--- src/rtl/acc_axi_pkg.sv ---
// Shared AXI write-master definitions: FSM state encoding and AXI/page constants.
package acc_axi_pkg;

  typedef enum logic [2:0] {
    ST_IDLE = 3'd0,
    ST_AW   = 3'd1,
    ST_W    = 3'd2,
    ST_B    = 3'd3,
    ST_DONE = 3'd4
  } wmst_state_e;

  localparam logic [2:0] AXI_SIZE_64B   = 3'd6;
  localparam logic [1:0] AXI_BURST_INCR = 2'b01;
  localparam logic [1:0] AXI_RESP_OKAY  = 2'b00;
  localparam int         PAGE_BYTES     = 4096;
  localparam int         BEAT_BYTES     = 64;

endpackage

--- src/rtl/axi_wmst_burst.sv ---
// AXI4 write-master: turns one (address, byte size) request into a sequence of
// INCR bursts that never cross a 4 KB page nor exceed MAX_BURST_LEN beats,
// streaming 512-bit words from the flattener straight onto the W channel.
//
// Handshake semantics: every channel transfers on a clock edge where both
// valid and ready are high. The stream side (s_tvalid/s_tready) is tied to the
// W channel only in the W state, so a stream word is consumed exactly when a
// W beat is accepted. Only one burst is in flight: AW, then all its W beats,
// then its B response, before the next AW is issued.
module axi_wmst_burst
  import acc_axi_pkg::*;
#(
  parameter int ADDR_W        = 64,
  parameter int DATA_W        = 512,
  parameter int MAX_BURST_LEN = 64
) (
  input  logic                clk,
  input  logic                rst_n,
  // request / status
  input  logic                wmst_req,
  input  logic [ADDR_W-1:0]   wmst_addr,
  input  logic [ADDR_W-1:0]   wmst_xfer_size,
  output logic                wmst_done,
  output logic                wmst_busy,
  output logic                wmst_err,
  // stream from flattener
  input  logic [DATA_W-1:0]   s_tdata,
  input  logic                s_tvalid,
  output logic                s_tready,
  // AXI AW
  output logic                m_axi_awvalid,
  input  logic                m_axi_awready,
  output logic [ADDR_W-1:0]   m_axi_awaddr,
  output logic [7:0]          m_axi_awlen,
  output logic [2:0]          m_axi_awsize,
  output logic [1:0]          m_axi_awburst,
  // AXI W
  output logic                m_axi_wvalid,
  input  logic                m_axi_wready,
  output logic [DATA_W-1:0]   m_axi_wdata,
  output logic [DATA_W/8-1:0] m_axi_wstrb,
  output logic                m_axi_wlast,
  // AXI B
  input  logic                m_axi_bvalid,
  output logic                m_axi_bready,
  input  logic [1:0]          m_axi_bresp,
  // debug: current FSM state
  output wmst_state_e         dbg_state_o
);

  localparam int         PAGE_BEATS = PAGE_BYTES / BEAT_BYTES;
  localparam logic [8:0] MAX_LEN_C  = 9'(MAX_BURST_LEN);
  localparam logic [8:0] PAGE_LEN_C = 9'(PAGE_BEATS);

  wmst_state_e         state_q, state_d;
  logic [ADDR_W-1:0]   addr_q, addr_d;
  logic [ADDR_W-1:0]   remain_q, remain_d;
  logic [8:0]          burst_q, burst_d;
  logic [7:0]          awlen_q, awlen_d;
  logic [7:0]          beat_q, beat_d;
  logic                err_q, err_d;
  logic                load_burst;
  logic [ADDR_W-1:0]   req_beats;
  logic                w_hs;

  // Low address bits are discarded: transfers are always beat-aligned.
  logic unused_addr_lsb;
  assign unused_addr_lsb = ^wmst_addr[5:0];

  // Beats left before the current 4 KB page ends, capped by MAX_BURST_LEN and
  // by what remains of the transfer.
  function automatic logic [8:0] calc_burst(input logic [ADDR_W-1:0] remain,
                                            input logic [5:0]        page_beat);
    logic [8:0] room;
    logic [8:0] lim;
    room = PAGE_LEN_C - {3'b000, page_beat};
    lim  = MAX_LEN_C;
    if (room < lim) lim = room;
    if (remain < {{(ADDR_W-9){1'b0}}, lim}) lim = remain[8:0];
    return lim;
  endfunction

  // ceil(size / 64) without risking overflow of size + 63.
  assign req_beats = {6'b000000, wmst_xfer_size[ADDR_W-1:6]}
                   + {{(ADDR_W-1){1'b0}}, |wmst_xfer_size[5:0]};

  assign w_hs = (state_q == ST_W) && s_tvalid && m_axi_wready;

  // Next-state logic: request capture, burst sequencing and bookkeeping.
  always_comb begin
    state_d    = state_q;
    addr_d     = addr_q;
    remain_d   = remain_q;
    burst_d    = burst_q;
    awlen_d    = awlen_q;
    beat_d     = beat_q;
    err_d      = err_q;
    load_burst = 1'b0;
    case (state_q)
      ST_IDLE: begin
        if (wmst_req) begin
          addr_d   = {wmst_addr[ADDR_W-1:6], 6'b000000};
          remain_d = req_beats;
          err_d    = 1'b0;
          if (req_beats == '0) begin
            state_d = ST_DONE;
          end else begin
            state_d    = ST_AW;
            load_burst = 1'b1;
          end
        end
      end
      ST_AW: begin
        if (m_axi_awready) begin
          state_d = ST_W;
          beat_d  = 8'd0;
        end
      end
      ST_W: begin
        if (w_hs) begin
          if (beat_q == awlen_q) begin
            state_d = ST_B;
            beat_d  = 8'd0;
          end else begin
            beat_d = beat_q + 8'd1;
          end
        end
      end
      ST_B: begin
        if (m_axi_bvalid) begin
          if (m_axi_bresp != AXI_RESP_OKAY) err_d = 1'b1;
          remain_d = remain_q - {{(ADDR_W-9){1'b0}}, burst_q};
          addr_d   = addr_q + {{(ADDR_W-15){1'b0}}, burst_q, 6'b000000};
          if (remain_d == '0) begin
            state_d = ST_DONE;
          end else begin
            state_d    = ST_AW;
            load_burst = 1'b1;
          end
        end
      end
      ST_DONE: begin
        state_d = ST_IDLE;
      end
      default: begin
        state_d = ST_IDLE;
      end
    endcase
    // Burst length is fixed on entry to AW so awaddr/awlen stay stable.
    if (load_burst) begin
      burst_d = calc_burst(remain_d, addr_d[11:6]);
      awlen_d = 8'(burst_d - 9'd1);
    end
  end

  // State and datapath registers; asynchronous reset abandons any transfer.
  always_ff @(posedge clk or negedge rst_n) begin
    if (!rst_n) begin
      state_q  <= ST_IDLE;
      addr_q   <= '0;
      remain_q <= '0;
      burst_q  <= '0;
      awlen_q  <= '0;
      beat_q   <= '0;
      err_q    <= 1'b0;
    end else begin
      state_q  <= state_d;
      addr_q   <= addr_d;
      remain_q <= remain_d;
      burst_q  <= burst_d;
      awlen_q  <= awlen_d;
      beat_q   <= beat_d;
      err_q    <= err_d;
    end
  end

  assign m_axi_awvalid = (state_q == ST_AW);
  assign m_axi_awaddr  = addr_q;
  assign m_axi_awlen   = awlen_q;
  assign m_axi_awsize  = AXI_SIZE_64B;
  assign m_axi_awburst = AXI_BURST_INCR;

  assign m_axi_wvalid  = (state_q == ST_W) && s_tvalid;
  assign s_tready      = (state_q == ST_W) && m_axi_wready;
  assign m_axi_wdata   = s_tdata;
  assign m_axi_wstrb   = '1;
  assign m_axi_wlast   = (state_q == ST_W) && (beat_q == awlen_q);

  assign m_axi_bready  = (state_q == ST_B);

  assign wmst_done     = (state_q == ST_DONE);
  assign wmst_busy     = (state_q != ST_IDLE);
  assign wmst_err      = err_q;
  assign dbg_state_o   = state_q;

endmodule

--- config.mk ---
export PLATFORM = ihp-sg13g2
export DESIGN_NAME = axi_wmst_burst
export DESIGN_NICKNAME = d
export VERILOG_FILES = /design/src/rtl/acc_axi_pkg.sv /design/src/rtl/axi_wmst_burst.sv
export SDC_FILE = /design/constraint.sdc
export NUM_CORES = 1
export LEC_CHECK = 0
export BUFFER_PORTS_ARGS = -buffer_cell sg13g2_buf_2
export CAP_MARGIN = 40
export CORE_AREA = 20 20 427 430
export DETAILED_ROUTE_END_ITERATION = 16
export DIE_AREA = 0 0 447 450
export SYNTH_ARGS = -nofsm -noshare
export SYNTH_HDL_FRONTEND = slang
export SYNTH_SLANG_ARGS = --single-unit
--- constraint.sdc ---
create_clock -name clk -period 6.6 [get_ports clk]
set_input_delay 0.33 -clock clk [delete_from_list [all_inputs] [get_ports clk]]
set_output_delay 0.33 -clock clk [all_outputs]
set_load 0.02 [all_outputs]
==> flow_metrics.env, run 1 <==
export IMPL_status="finished with violations"
export IMPL_violations="max-fanout violations"
export IMPL_wl_mm=110.1
export IMPL_rows=107
export IMPL_path_max_fanout=8
export IMPL_clkSinkCount=148
export IMPL_synth_top_area_share_pct=25.09
export IMPL_drc=0
export IMPL_via_count=15710
export IMPL_dpl_instance_area_um2=25370
export IMPL_ctsHtreeMaxLevel=5
export IMPL_p_leak_uw=8.652
export IMPL_ios=1313
export IMPL_dr_first_iter_drc_count=1375
export IMPL_wl_per_cell_um=52.67
export IMPL_irDropWorstVdd_mv=4.094
export IMPL_drv_cap=0
export IMPL_first_global_vias=15460
export IMPL_routabilityCongestion=0.6746
export IMPL_cts_buffers=49
export IMPL_netlist_cell_type_count=36
export IMPL_dr_pass1_iters=5
export IMPL_core_area_um2=164400
export IMPL_tapCellCount=0
export IMPL_avgSynthCellArea_um2=11.56
export IMPL_holdBufCountCts=0
export IMPL_fmax_ghz=0.2384
export IMPL_path_clk_slew_ns=0.02
export IMPL_worst_pin_slew_ns=0.5845
export IMPL_area_delta_synth_final_pct=-4.231
export IMPL_antenna_found_initial=6
export IMPL_hold_viol_final=0
export IMPL_tritoncts="built"
export IMPL_fin_area_um2=27680
export IMPL_crit_path_start_kind="flip-flop"
export IMPL_grt_pass1_wl_mm=147.3
export IMPL_end_kind="flip-flop"
export IMPL_setup_viol=0
export IMPL_dp_hpwl_mm=92.95
export IMPL_drv_fanout=1
export IMPL_synth_seq_cells=148
export IMPL_synth_area_leader_cell="dfrbpq_1"
export IMPL_layout_nets=2725
export IMPL_required_ns=6.77
export IMPL_initial_core_util_pct=17.58
export IMPL_arrival_ns=4.36
export IMPL_clkLatencyLatePin_ns=0.31
export IMPL_rsz0062_at_grt="false"
export IMPL_post_cts_setup_buffers=0
export IMPL_period_share_pct=63.55
export IMPL_cts_max_path_buffers=3
export IMPL_period_needed_ns=4.194
export IMPL_track_usage_pct=6.792
export IMPL_fin_setup_tns_ns=0
export IMPL_yosys_top_cells_area="dfrbpq_1 (25%), buf_1 (20%), nand2_1 (4.0%), nand3_1 (4.0%), o21ai_1 (3.7%)"
export IMPL_ant_nets=0
export IMPL_finClkSkew_ns=0.02436
export IMPL_seq_area_frac_synth_pct=25.09
export IMPL_dieArea_um2=201200
export IMPL_port_buffer_count=207
export IMPL_die_w_um=447
export IMPL_netlist_area_um2=28910
export IMPL_gr_total_overflow=0
export IMPL_die_h_um=450
export IMPL_syn_instance_count=2501
export IMPL_grt_max_degree=17
export IMPL_clock_root_buffer="buf_16"
export IMPL_holdWs_ns=0.2186
export IMPL_path_class="reg2reg"
export IMPL_n_fill_cell=11960
export IMPL_ys_flop_type="dfrbpq_1"
export IMPL_ctsResizeCount=0
export IMPL_slew_headroom_pct=76.69
export IMPL_yosysWarnings=1
export IMPL_via_per_inst=7.514
export IMPL_slew_viol_final=0
export IMPL_p_per_area_nw_per_um2=208.4
export IMPL_min_path_type="in2reg"
export IMPL_drive_gt1_share_pct=13.37
==> per-stage QoR <==
step / cells / power, uW / utilization (%) / setup slack [ns]
6_report: 2091 / 5770 / 16.83 / 2.406
5_1_grt: 2091 / 6053 / 16.83 / 2.056
4_1_cts: 2086 / 5733 / 16.82 / 2.486
3_5_place_dp: 2025 / 4219 / 15.43 / 2.497
3_3_place_gp: 2025 / 4199 / 15.43 / 2.609
2_1_floorplan: 2574 / 3829 / - / 4.042
==> power by group <==
part / switching (uW) / internal (uW) / total [uW]
registers: 318 / 1720 / 2040
logic: 1420 / 803 / 2220
clock network: 416 / 1080 / 1500
==> worst max-delay path, cell delays in order, from the launching register on <==
cell      delay, ns
dfrbpq_1       0.18
nor2b_1        0.22
a221oi_1       0.29
o21ai_1        0.44
and3_1         0.35
buf_1          0.20
buf_1          0.18
buf_1          0.20
nand4_1        0.21
a221oi_1       0.24
nand4_1        0.24
nor4_2         0.18
and4_1         0.25
nand3_1        0.32
buf_1          0.27
mux2_1         0.18
mux2_1         0.12
==> cell usage in the layout (no fill, tap or decap), types with 8 or more instances in the layout <==
| master | netlist | layout |
|---|---|---|
| inv_1 | 109 | 121 |
| or4_1 | 21 | 21 |
| nor3_1 | 67 | 67 |
| or3_1 | 25 | 25 |
| a221oi_1 | 46 | 46 |
| o21ai_1 | 119 | 119 |
| a21oi_1 | 78 | 78 |
| nand3b_1 | 18 | 18 |
| nor2_1 | 123 | 123 |
| buf_1 | 785 | 126 |
| nand4_1 | 90 | 90 |
| tiehi | 1 | 67 |
| xor2_1 | 23 | 23 |
| dfrbpq_1 | 148 | 148 |
| a21o_1 | 36 | 36 |
| and3_1 | 31 | 31 |
| nand2_1 | 160 | 160 |
| buf_16 | 1 | 49 |
| and2_1 | 58 | 58 |
| buf_2 | 64 | 207 |
| nor4_2 | 16 | 16 |
| nand3_1 | 128 | 128 |
| and4_1 | 23 | 23 |
| nor2b_1 | 16 | 16 |
| or2_1 | 25 | 25 |
| nand2b_1 | 30 | 30 |
| tielo | 1 | 8 |
| nor4_1 | 61 | 61 |
| xnor2_1 | 56 | 56 |
| mux2_1 | 43 | 43 |
| a22oi_1 | 59 | 59 |
==> cell usage after synthesis, drive strengths merged, types with 36 or more instances <==
| cell type | count |
|---|---|
| a22oi | 59 |
| nand4 | 90 |
| inv | 109 |
| and2 | 58 |
| o21ai | 119 |
| a21oi | 78 |
| nand2 | 160 |
| a221oi | 46 |
| buf | 882 |
| nand3 | 128 |
| nor2 | 125 |
| mux2 | 43 |
| nor3 | 72 |
| nor4 | 77 |
| xnor2 | 56 |
| a21o | 36 |
| dfrbpq | 148 |
==> logic make-up after synthesis <==
logic type,after synthesis,share of synthesized area [%]
AOI/OAI and AO/OA,338,12.29
buffers and inverters,991,25.79
DFF,148,25.09
muxes,44,2.831
and+or+nand+nor,899,29.99
xor gates and xnor gates,79,3.967
other,2,0.05022
==> cell type report <==
type,count,area (um2),area share (%)
Multi-Input combinational cell,1360,14190,51.25
Sequential cell,148,7250,26.19
Timing Repair Buffer,333,2792,10.09
Clock buffer,49,2223,8.029
Inverter,109,593.3,2.143
Tie cell,75,544.3,1.966
Clock inverter,12,65.32,0.2360
Antenna cell,5,27.22,0.09832
==> sequential cells by signal, indices dropped and copies added (netlist names) <==
signal and flops:
remain_q 64, m_axi_awaddr 58, beat_q 8, burst_q 7
m_axi_awlen 7, dbg_state_o 3, wmst_err 1
==> metal layers <==
layer	vias up	GRT usage, %	wire length, um
Metal2	7633	13.40	45360
Metal3	960	11.30	50670
Metal1	7038	-	-
Metal5	-	0.4578	2256
Metal4	81	2.377	11860
==> path summary, 6_finish.rpt <==
path,startpoint,to,cells after the start,slack (ns)
worst min-delay path,wmst_addr[51],m_axi_awaddr[51],2,0.22
worst max register to register,burst_q[0],burst_q[4],16,2.41
worst min register to register,wmst_err,wmst_err,2,0.30
max in group asynchronous,rst_n,remain_q[48],6,4.93
worst max-delay path,burst_q[0],burst_q[4],16,2.41
min in group asynchronous,rst_n,m_axi_awaddr[35],2,0.49
Power figures use the tool's default switching activity.
==> run 2: changes to the inputs <==
--- a/config.mk
+++ b/config.mk
@@ -7,9 +7,9 @@
 export LEC_CHECK = 0
 export BUFFER_PORTS_ARGS = -buffer_cell sg13g2_buf_2
 export CAP_MARGIN = 40
-export CORE_AREA = 20 20 427 430
+export CORE_AREA = 20 20 428 431
 export DETAILED_ROUTE_END_ITERATION = 16
-export DIE_AREA = 0 0 447 450
+export DIE_AREA = 0 0 448 451
 export SYNTH_ARGS = -nofsm -noshare
 export SYNTH_HDL_FRONTEND = slang
 export SYNTH_SLANG_ARGS = --single-unit
==> constraint.sdc (replaced) <==
create_clock -name clk -period 4.1 [get_ports clk]
set_input_delay 0.205 -clock clk [delete_from_list [all_inputs] [get_ports clk]]
set_output_delay 0.205 -clock clk [all_outputs]
set_load 0.02 [all_outputs]
==> flow_metrics.env, run 2 (synthesized netlist as in run 1, its figures left out) <==
export IMPL_grt_pass1_wl_mm=147.7
export IMPL_clock_root_buffer="buf_16"
export IMPL_critPathBufInv=2
export IMPL_status="finished with violations"
export IMPL_ctsHtreeMaxLevel=5
export IMPL_r2r_end="m_axi_awlen[2]"
export IMPL_cts_max_path_buffers=3
export IMPL_required_ns=4.28
export IMPL_dp_hpwl_mm=92.95
export IMPL_routabilityCongestion=0.6477
export IMPL_crit_family="simple AND/OR/NAND/NOR gates"
export IMPL_path_max_fanout=8
export IMPL_dp_cells=2048
export IMPL_slew_headroom_pct=74.85
export IMPL_violations="max-fanout violations"
export IMPL_slowest_delay_ns=0.47
export IMPL_dieArea_um2=202000
export IMPL_wl_mm=110.4
export IMPL_rows=108
export IMPL_track_usage_pct=6.811
export IMPL_p_leak_uw=8.752
export IMPL_post_cts_setup_buffers=0
export IMPL_irDropWorstVdd_mv=4.830
export IMPL_via_count=15950
export IMPL_path_clk_slew_ns=0.02
export IMPL_cts_buffers=49
export IMPL_top_register="remain_q"
export IMPL_whs_path_depth=3
export IMPL_core_area_um2=166400
export IMPL_p_per_area_nw_per_um2=332.5
export IMPL_fin_setup_tns_ns=0
export IMPL_layout_common_cells="buf_2 (213), nand2_1 (160), dfrbpq_1 (148)"
export IMPL_first_global_vias=15650
export IMPL_clkLatencyLatePin_ns=0.31
export IMPL_path_class="reg2reg"
export IMPL_dr_pass1_iters=5
export IMPL_fmax_ghz=0.2753
export IMPL_initial_core_util_pct=17.37
export IMPL_dr_first_iter_drc_count=1314
export IMPL_gr_total_overflow=0
export IMPL_hold_start="wmst_addr[22]"
export IMPL_crit_path_cell_trace="nor4_1 -> buf_1 -> nand4_1 -> nor4_2 -> and4_1 -> a21oi_1 -> nand3b_1 -> nor4_1 -> nand4_1 -> nor4_2 -> nand3_1 -> buf_2 -> mux2_1 -> mux2_1"
export IMPL_critPathLaunch="remain_q[10]"
export IMPL_hold_viol_final=0
export IMPL_layout_nets=2761
export IMPL_die_h_um=451
export IMPL_setup_viol=0
export IMPL_wl_per_cell_um=51.63
export IMPL_crit_path_start_kind="flip-flop"
export IMPL_drv_fanout=1
export IMPL_area_delta_synth_final_pct=-2.674
export IMPL_holdBufCountCts=13
export IMPL_port_buffer_count=207
export IMPL_ctsResizeCount=0
export IMPL_finClkSkew_ns=0.01993
export IMPL_via_per_inst=7.461
export IMPL_arrival_ns=3.81
export IMPL_worst_pin_slew_ns=0.6307
export IMPL_utilization_pct=16.91
export IMPL_die_w_um=448
export IMPL_period_share_pct=88.61
export IMPL_critPathSlowestCell="nor4_2"
export IMPL_final_common_cell="buf_2"
export IMPL_largest_reg_flops=64
export IMPL_drc=0
export IMPL_r2r_cells=14
export IMPL_end_kind="flip-flop"
export IMPL_ant_nets=0
export IMPL_ios=1313
export IMPL_tritoncts="built"
export IMPL_rsz0062_at_grt="false"
export IMPL_grt_max_degree=17
export IMPL_instances_no_fill=2138
export IMPL_holdWs_ns=0.09294
export IMPL_worstReg2RegStart="remain_q[10]"
export IMPL_holdPathEnd="m_axi_awaddr[22]"
export IMPL_tapCellCount=0
export IMPL_period_needed_ns=3.633
export IMPL_drv_cap=0
export IMPL_min_path_type="in2reg"
export IMPL_antenna_found_initial=15
export IMPL_slew_viol_final=0
export IMPL_r2r_slack_ns=0.47
export IMPL_drive_gt1_share_pct=13.43
export IMPL_clkSinkCount=148
## run 2: cell types whose count changed in the layout (fill, tap and decap cells not counted)
cell	previous run	this run
buf_1	126	143
dlygate4sd3_1	0	13
antennanp	5	16
buf_2	207	213
## run 2: routing by layer
layer   GRT usage, %  up-vias  wire length (um)
Metal4         2.523       77             12110
Metal3         11.20     1026             50210
Metal5        0.4062        -              2053
Metal2         13.52     7733             46000
Metal1             -     7116                 -
## run 2: worst reg2reg max path: stages, from the launching register on
cell and delay [ns]:
dfrbpq_1 0.23, nor4_1 0.22, buf_1 0.25, nand4_1 0.39
nor4_2 0.47, and4_1 0.26, a21oi_1 0.07, nand3b_1 0.16
nor4_1 0.25, nand4_1 0.20, nor4_2 0.23, nand3_1 0.29
buf_2 0.21, mux2_1 0.15, mux2_1 0.12
## run 2: cell type report
type,count,area (um2)
flip-flops and latches,148,7250
fillers,12060,138200
multi-input cells,1360,14190
inverters,109,593.3
diodes,16,87.09
clock buffers,49,2223
tie cells,75,544.3
clock inverters,12,65.32
repair buffers,369,3182
## run 2: worst max path at each step
stage,to,slack [ns],cells after the start
global route,burst_q[4],0.20,16
floorplan,burst_q[4],1.65,17
detailed placement,burst_q[0],0.53,14
finish,m_axi_awlen[2],0.47,14
global placement,m_axi_awlen[0],0.55,14
CTS,burst_q[4],0.55,16
## run 2: per-stage QoR
step           setup WS (ns)  total power, uW  area [um2]
6_report              0.4671             9355       28130
5_1_grt               0.1956             9836       28130
4_1_cts               0.5508             9288       28050
3_5_place_dp          0.5284             6831       25540
3_3_place_gp          0.5481             6804       25540
2_1_floorplan          1.647             6163       29440
## run 2: power by group
group | internal [uW] | switching [uW] | total (uW)
clock | 1740 | 679 | 2430
combinational | 1320 | 2310 | 3630
sequential | 2770 | 525 | 3300
==> run 3: changes to the inputs <==
--- a/config.mk
+++ b/config.mk
@@ -10,6 +10,7 @@
 export CORE_AREA = 20 20 428 431
 export DETAILED_ROUTE_END_ITERATION = 16
 export DIE_AREA = 0 0 448 451
+export GPL_TIMING_DRIVEN = 0
 export SYNTH_ARGS = -nofsm -noshare
 export SYNTH_HDL_FRONTEND = slang
 export SYNTH_SLANG_ARGS = --single-unit
==> flow_metrics.env, run 3 (synthesized netlist as in run 1, its figures left out) <==
export IMPL_clkLatencyLatePin_ns=0.31
export IMPL_cp_common_cell="buf_2"
export IMPL_dp_cells=3353
export IMPL_required_ns=4.28
export IMPL_drc=0
export IMPL_period_needed_ns=3.951
export IMPL_holdWs_ns=0.09030
export IMPL_gr_total_overflow=0
export IMPL_cts_buffers=49
export IMPL_arrival_ns=4.13
export IMPL_initial_core_util_pct=17.37
export IMPL_routabilityCongestion=0.7808
export IMPL_setup_viol=0
export IMPL_finClkSkew_ns=0.01717
export IMPL_p_per_area_nw_per_um2=272.8
export IMPL_dieArea_um2=202000
export IMPL_via_per_inst=6.057
export IMPL_dr_first_iter_drc_count=1572
export IMPL_rows=108
export IMPL_grt_pass1_wl_mm=191.5
export IMPL_via_count=20870
export IMPL_path_max_fanout=8
export IMPL_layout_nets=4068
export IMPL_period_share_pct=96.37
export IMPL_status="finished with violations"
export IMPL_port_buffer_count=676
export IMPL_violations="max-fanout violations"
export IMPL_crit_path_cell_trace="buf_2 -> buf_1 -> nand3b_1 -> buf_1 -> nor2_2 -> buf_4 -> buf_1 -> buf_2 -> buf_2 -> buf_2 -> buf_2 -> nand3_1 -> a221oi_1 -> buf_2 -> nand4_1 -> nor4_2 -> and4_1 -> nand3_1 -> buf_4 -> buf_16 -> buf_1 -> mux2_1 -> mux2_1"
export IMPL_crit_family="buffers and inverters"
export IMPL_wl_mm=145.0
export IMPL_dp_hpwl_mm=128.0
export IMPL_core_area_um2=166400
export IMPL_ctsHtreeMaxLevel=5
export IMPL_end_kind="flip-flop"
export IMPL_critPathBufInv=13
export IMPL_slew_viol_final=0
export IMPL_min_path_type="in2reg"
export IMPL_layout_common_cells="buf_1 (875), buf_2 (767), nand2_1 (160)"
export IMPL_drv_fanout=1
export IMPL_cts_max_path_buffers=3
export IMPL_grt_busiest_layer="Metal2"
export IMPL_crit_path_start_kind="flip-flop"
export IMPL_largest_reg_flops=64
export IMPL_clkSinkCount=148
export IMPL_track_usage_pct=8.733
export IMPL_clock_root_buffer="buf_16"
export IMPL_antenna_found_initial=17
export IMPL_tapCellCount=0
export IMPL_dr_pass1_iters=5
export IMPL_worst_pin_slew_ns=0.5106
export IMPL_tritoncts="built"
export IMPL_top_register="remain_q"
export IMPL_drv_cap=0
export IMPL_critPathSlowestCell="and4_1"
export IMPL_die_w_um=448
export IMPL_irDropWorstVdd_mv=9.050
export IMPL_p_leak_uw=8.149
export IMPL_final_common_cell="buf_1"
export IMPL_hold_viol_final=0
export IMPL_globalRoutemetal4Util_pct=1.691
export IMPL_ant_nets=0
export IMPL_path_class="reg2reg"
export IMPL_grt_max_degree=17
export IMPL_grtUsagemetal3_pct=14.24
export IMPL_area_delta_synth_final_pct=34.64
export IMPL_wl_per_cell_um=42.08
export IMPL_n_fill_cell=11850
export IMPL_fmax_ghz=0.2531
export IMPL_ios=1313
export IMPL_slew_headroom_pct=79.64
export IMPL_first_global_vias=20660
export IMPL_instances_no_fill=3445
export IMPL_drive_gt1_share_pct=25.63
export IMPL_path_clk_slew_ns=0.02
export IMPL_die_h_um=451
export IMPL_use_metal2_pct=19.41
export IMPL_slowest_delay_ns=0.30
export IMPL_power_uw=10620
run 3: changes by cell type in the layout (fill, tap and decap cells not counted), sizes merged:
cell / change
dlygate4sd3: -12
buf: +1319
run 3: worst register-to-register path, delay by kind of cell, from the launching register on:
family          cells  stage delay (ns)
compound gates      1             0.16
buf+inv            13             1.91
flops               1             0.20
mux                 2             0.32
simple gates        7             1.23
run 3: report_power, final:
group | switching [uW] | internal (uW)
combinational | 3240 | 1930
sequential | 231 | 2770
clock | 697 | 1740
total | 4170 | 6440
run 3: cell type report:
class                           instances  area [um2]  area share, %
Multi-Input combinational cell       1360       14250          36.61
Sequential cell                       148        7250          18.63
Timing Repair Buffer                  794        7045          18.10
Buffer                                882        6862          17.63
Clock buffer                           49        2223          5.711
Inverter                              109       593.3          1.524
Tie cell                               75       544.3          1.399
Antenna cell                           16       87.09         0.2238
Clock inverter                         12       65.32         0.1678
run 3: what timing repair did:
item,4_1_cts,5_1_grt
pin swaps,3,9
resized for setup,8,20
setup endpoints to repair,14,9
hold endpoints to repair,1,0
hold buffers,1,0
setup buffers,3,11
run 3: worst paths after layout:
check	start	end	slack, ns	cells past startpoint
min reg2reg	wmst_err	wmst_err	0.29	2
max	dbg_state_o[0]	m_axi_awlen[4]	0.15	23
min in group asynchronous	rst_n	remain_q[63]	0.35	2
min	wmst_addr[31]	m_axi_awaddr[31]	0.09	3
max reg2reg	dbg_state_o[0]	m_axi_awlen[4]	0.15	23
max in group asynchronous	rst_n	m_axi_awaddr[6]	2.72	6
run 3: per-stage QoR:
step	area [um2]	util [%]	setup TNS [ns]	worst slack [ns]
detailed placement	36320	21.83	-4.515	-0.4702
finish	38920	23.39	0	0.1489
floorplan	29440	-	0	1.647
global placement	35570	21.38	0	0.6931
global route	38900	23.38	-0.02103	-0.02103
CTS	38680	23.25	0	0.01284
run 3: per-layer routing:
layer	up-vias	wire [um]
Metal2	9875	65240
Metal5	-	1502
Metal3	1142	64390
Metal4	110	13830
Metal1	9739	-
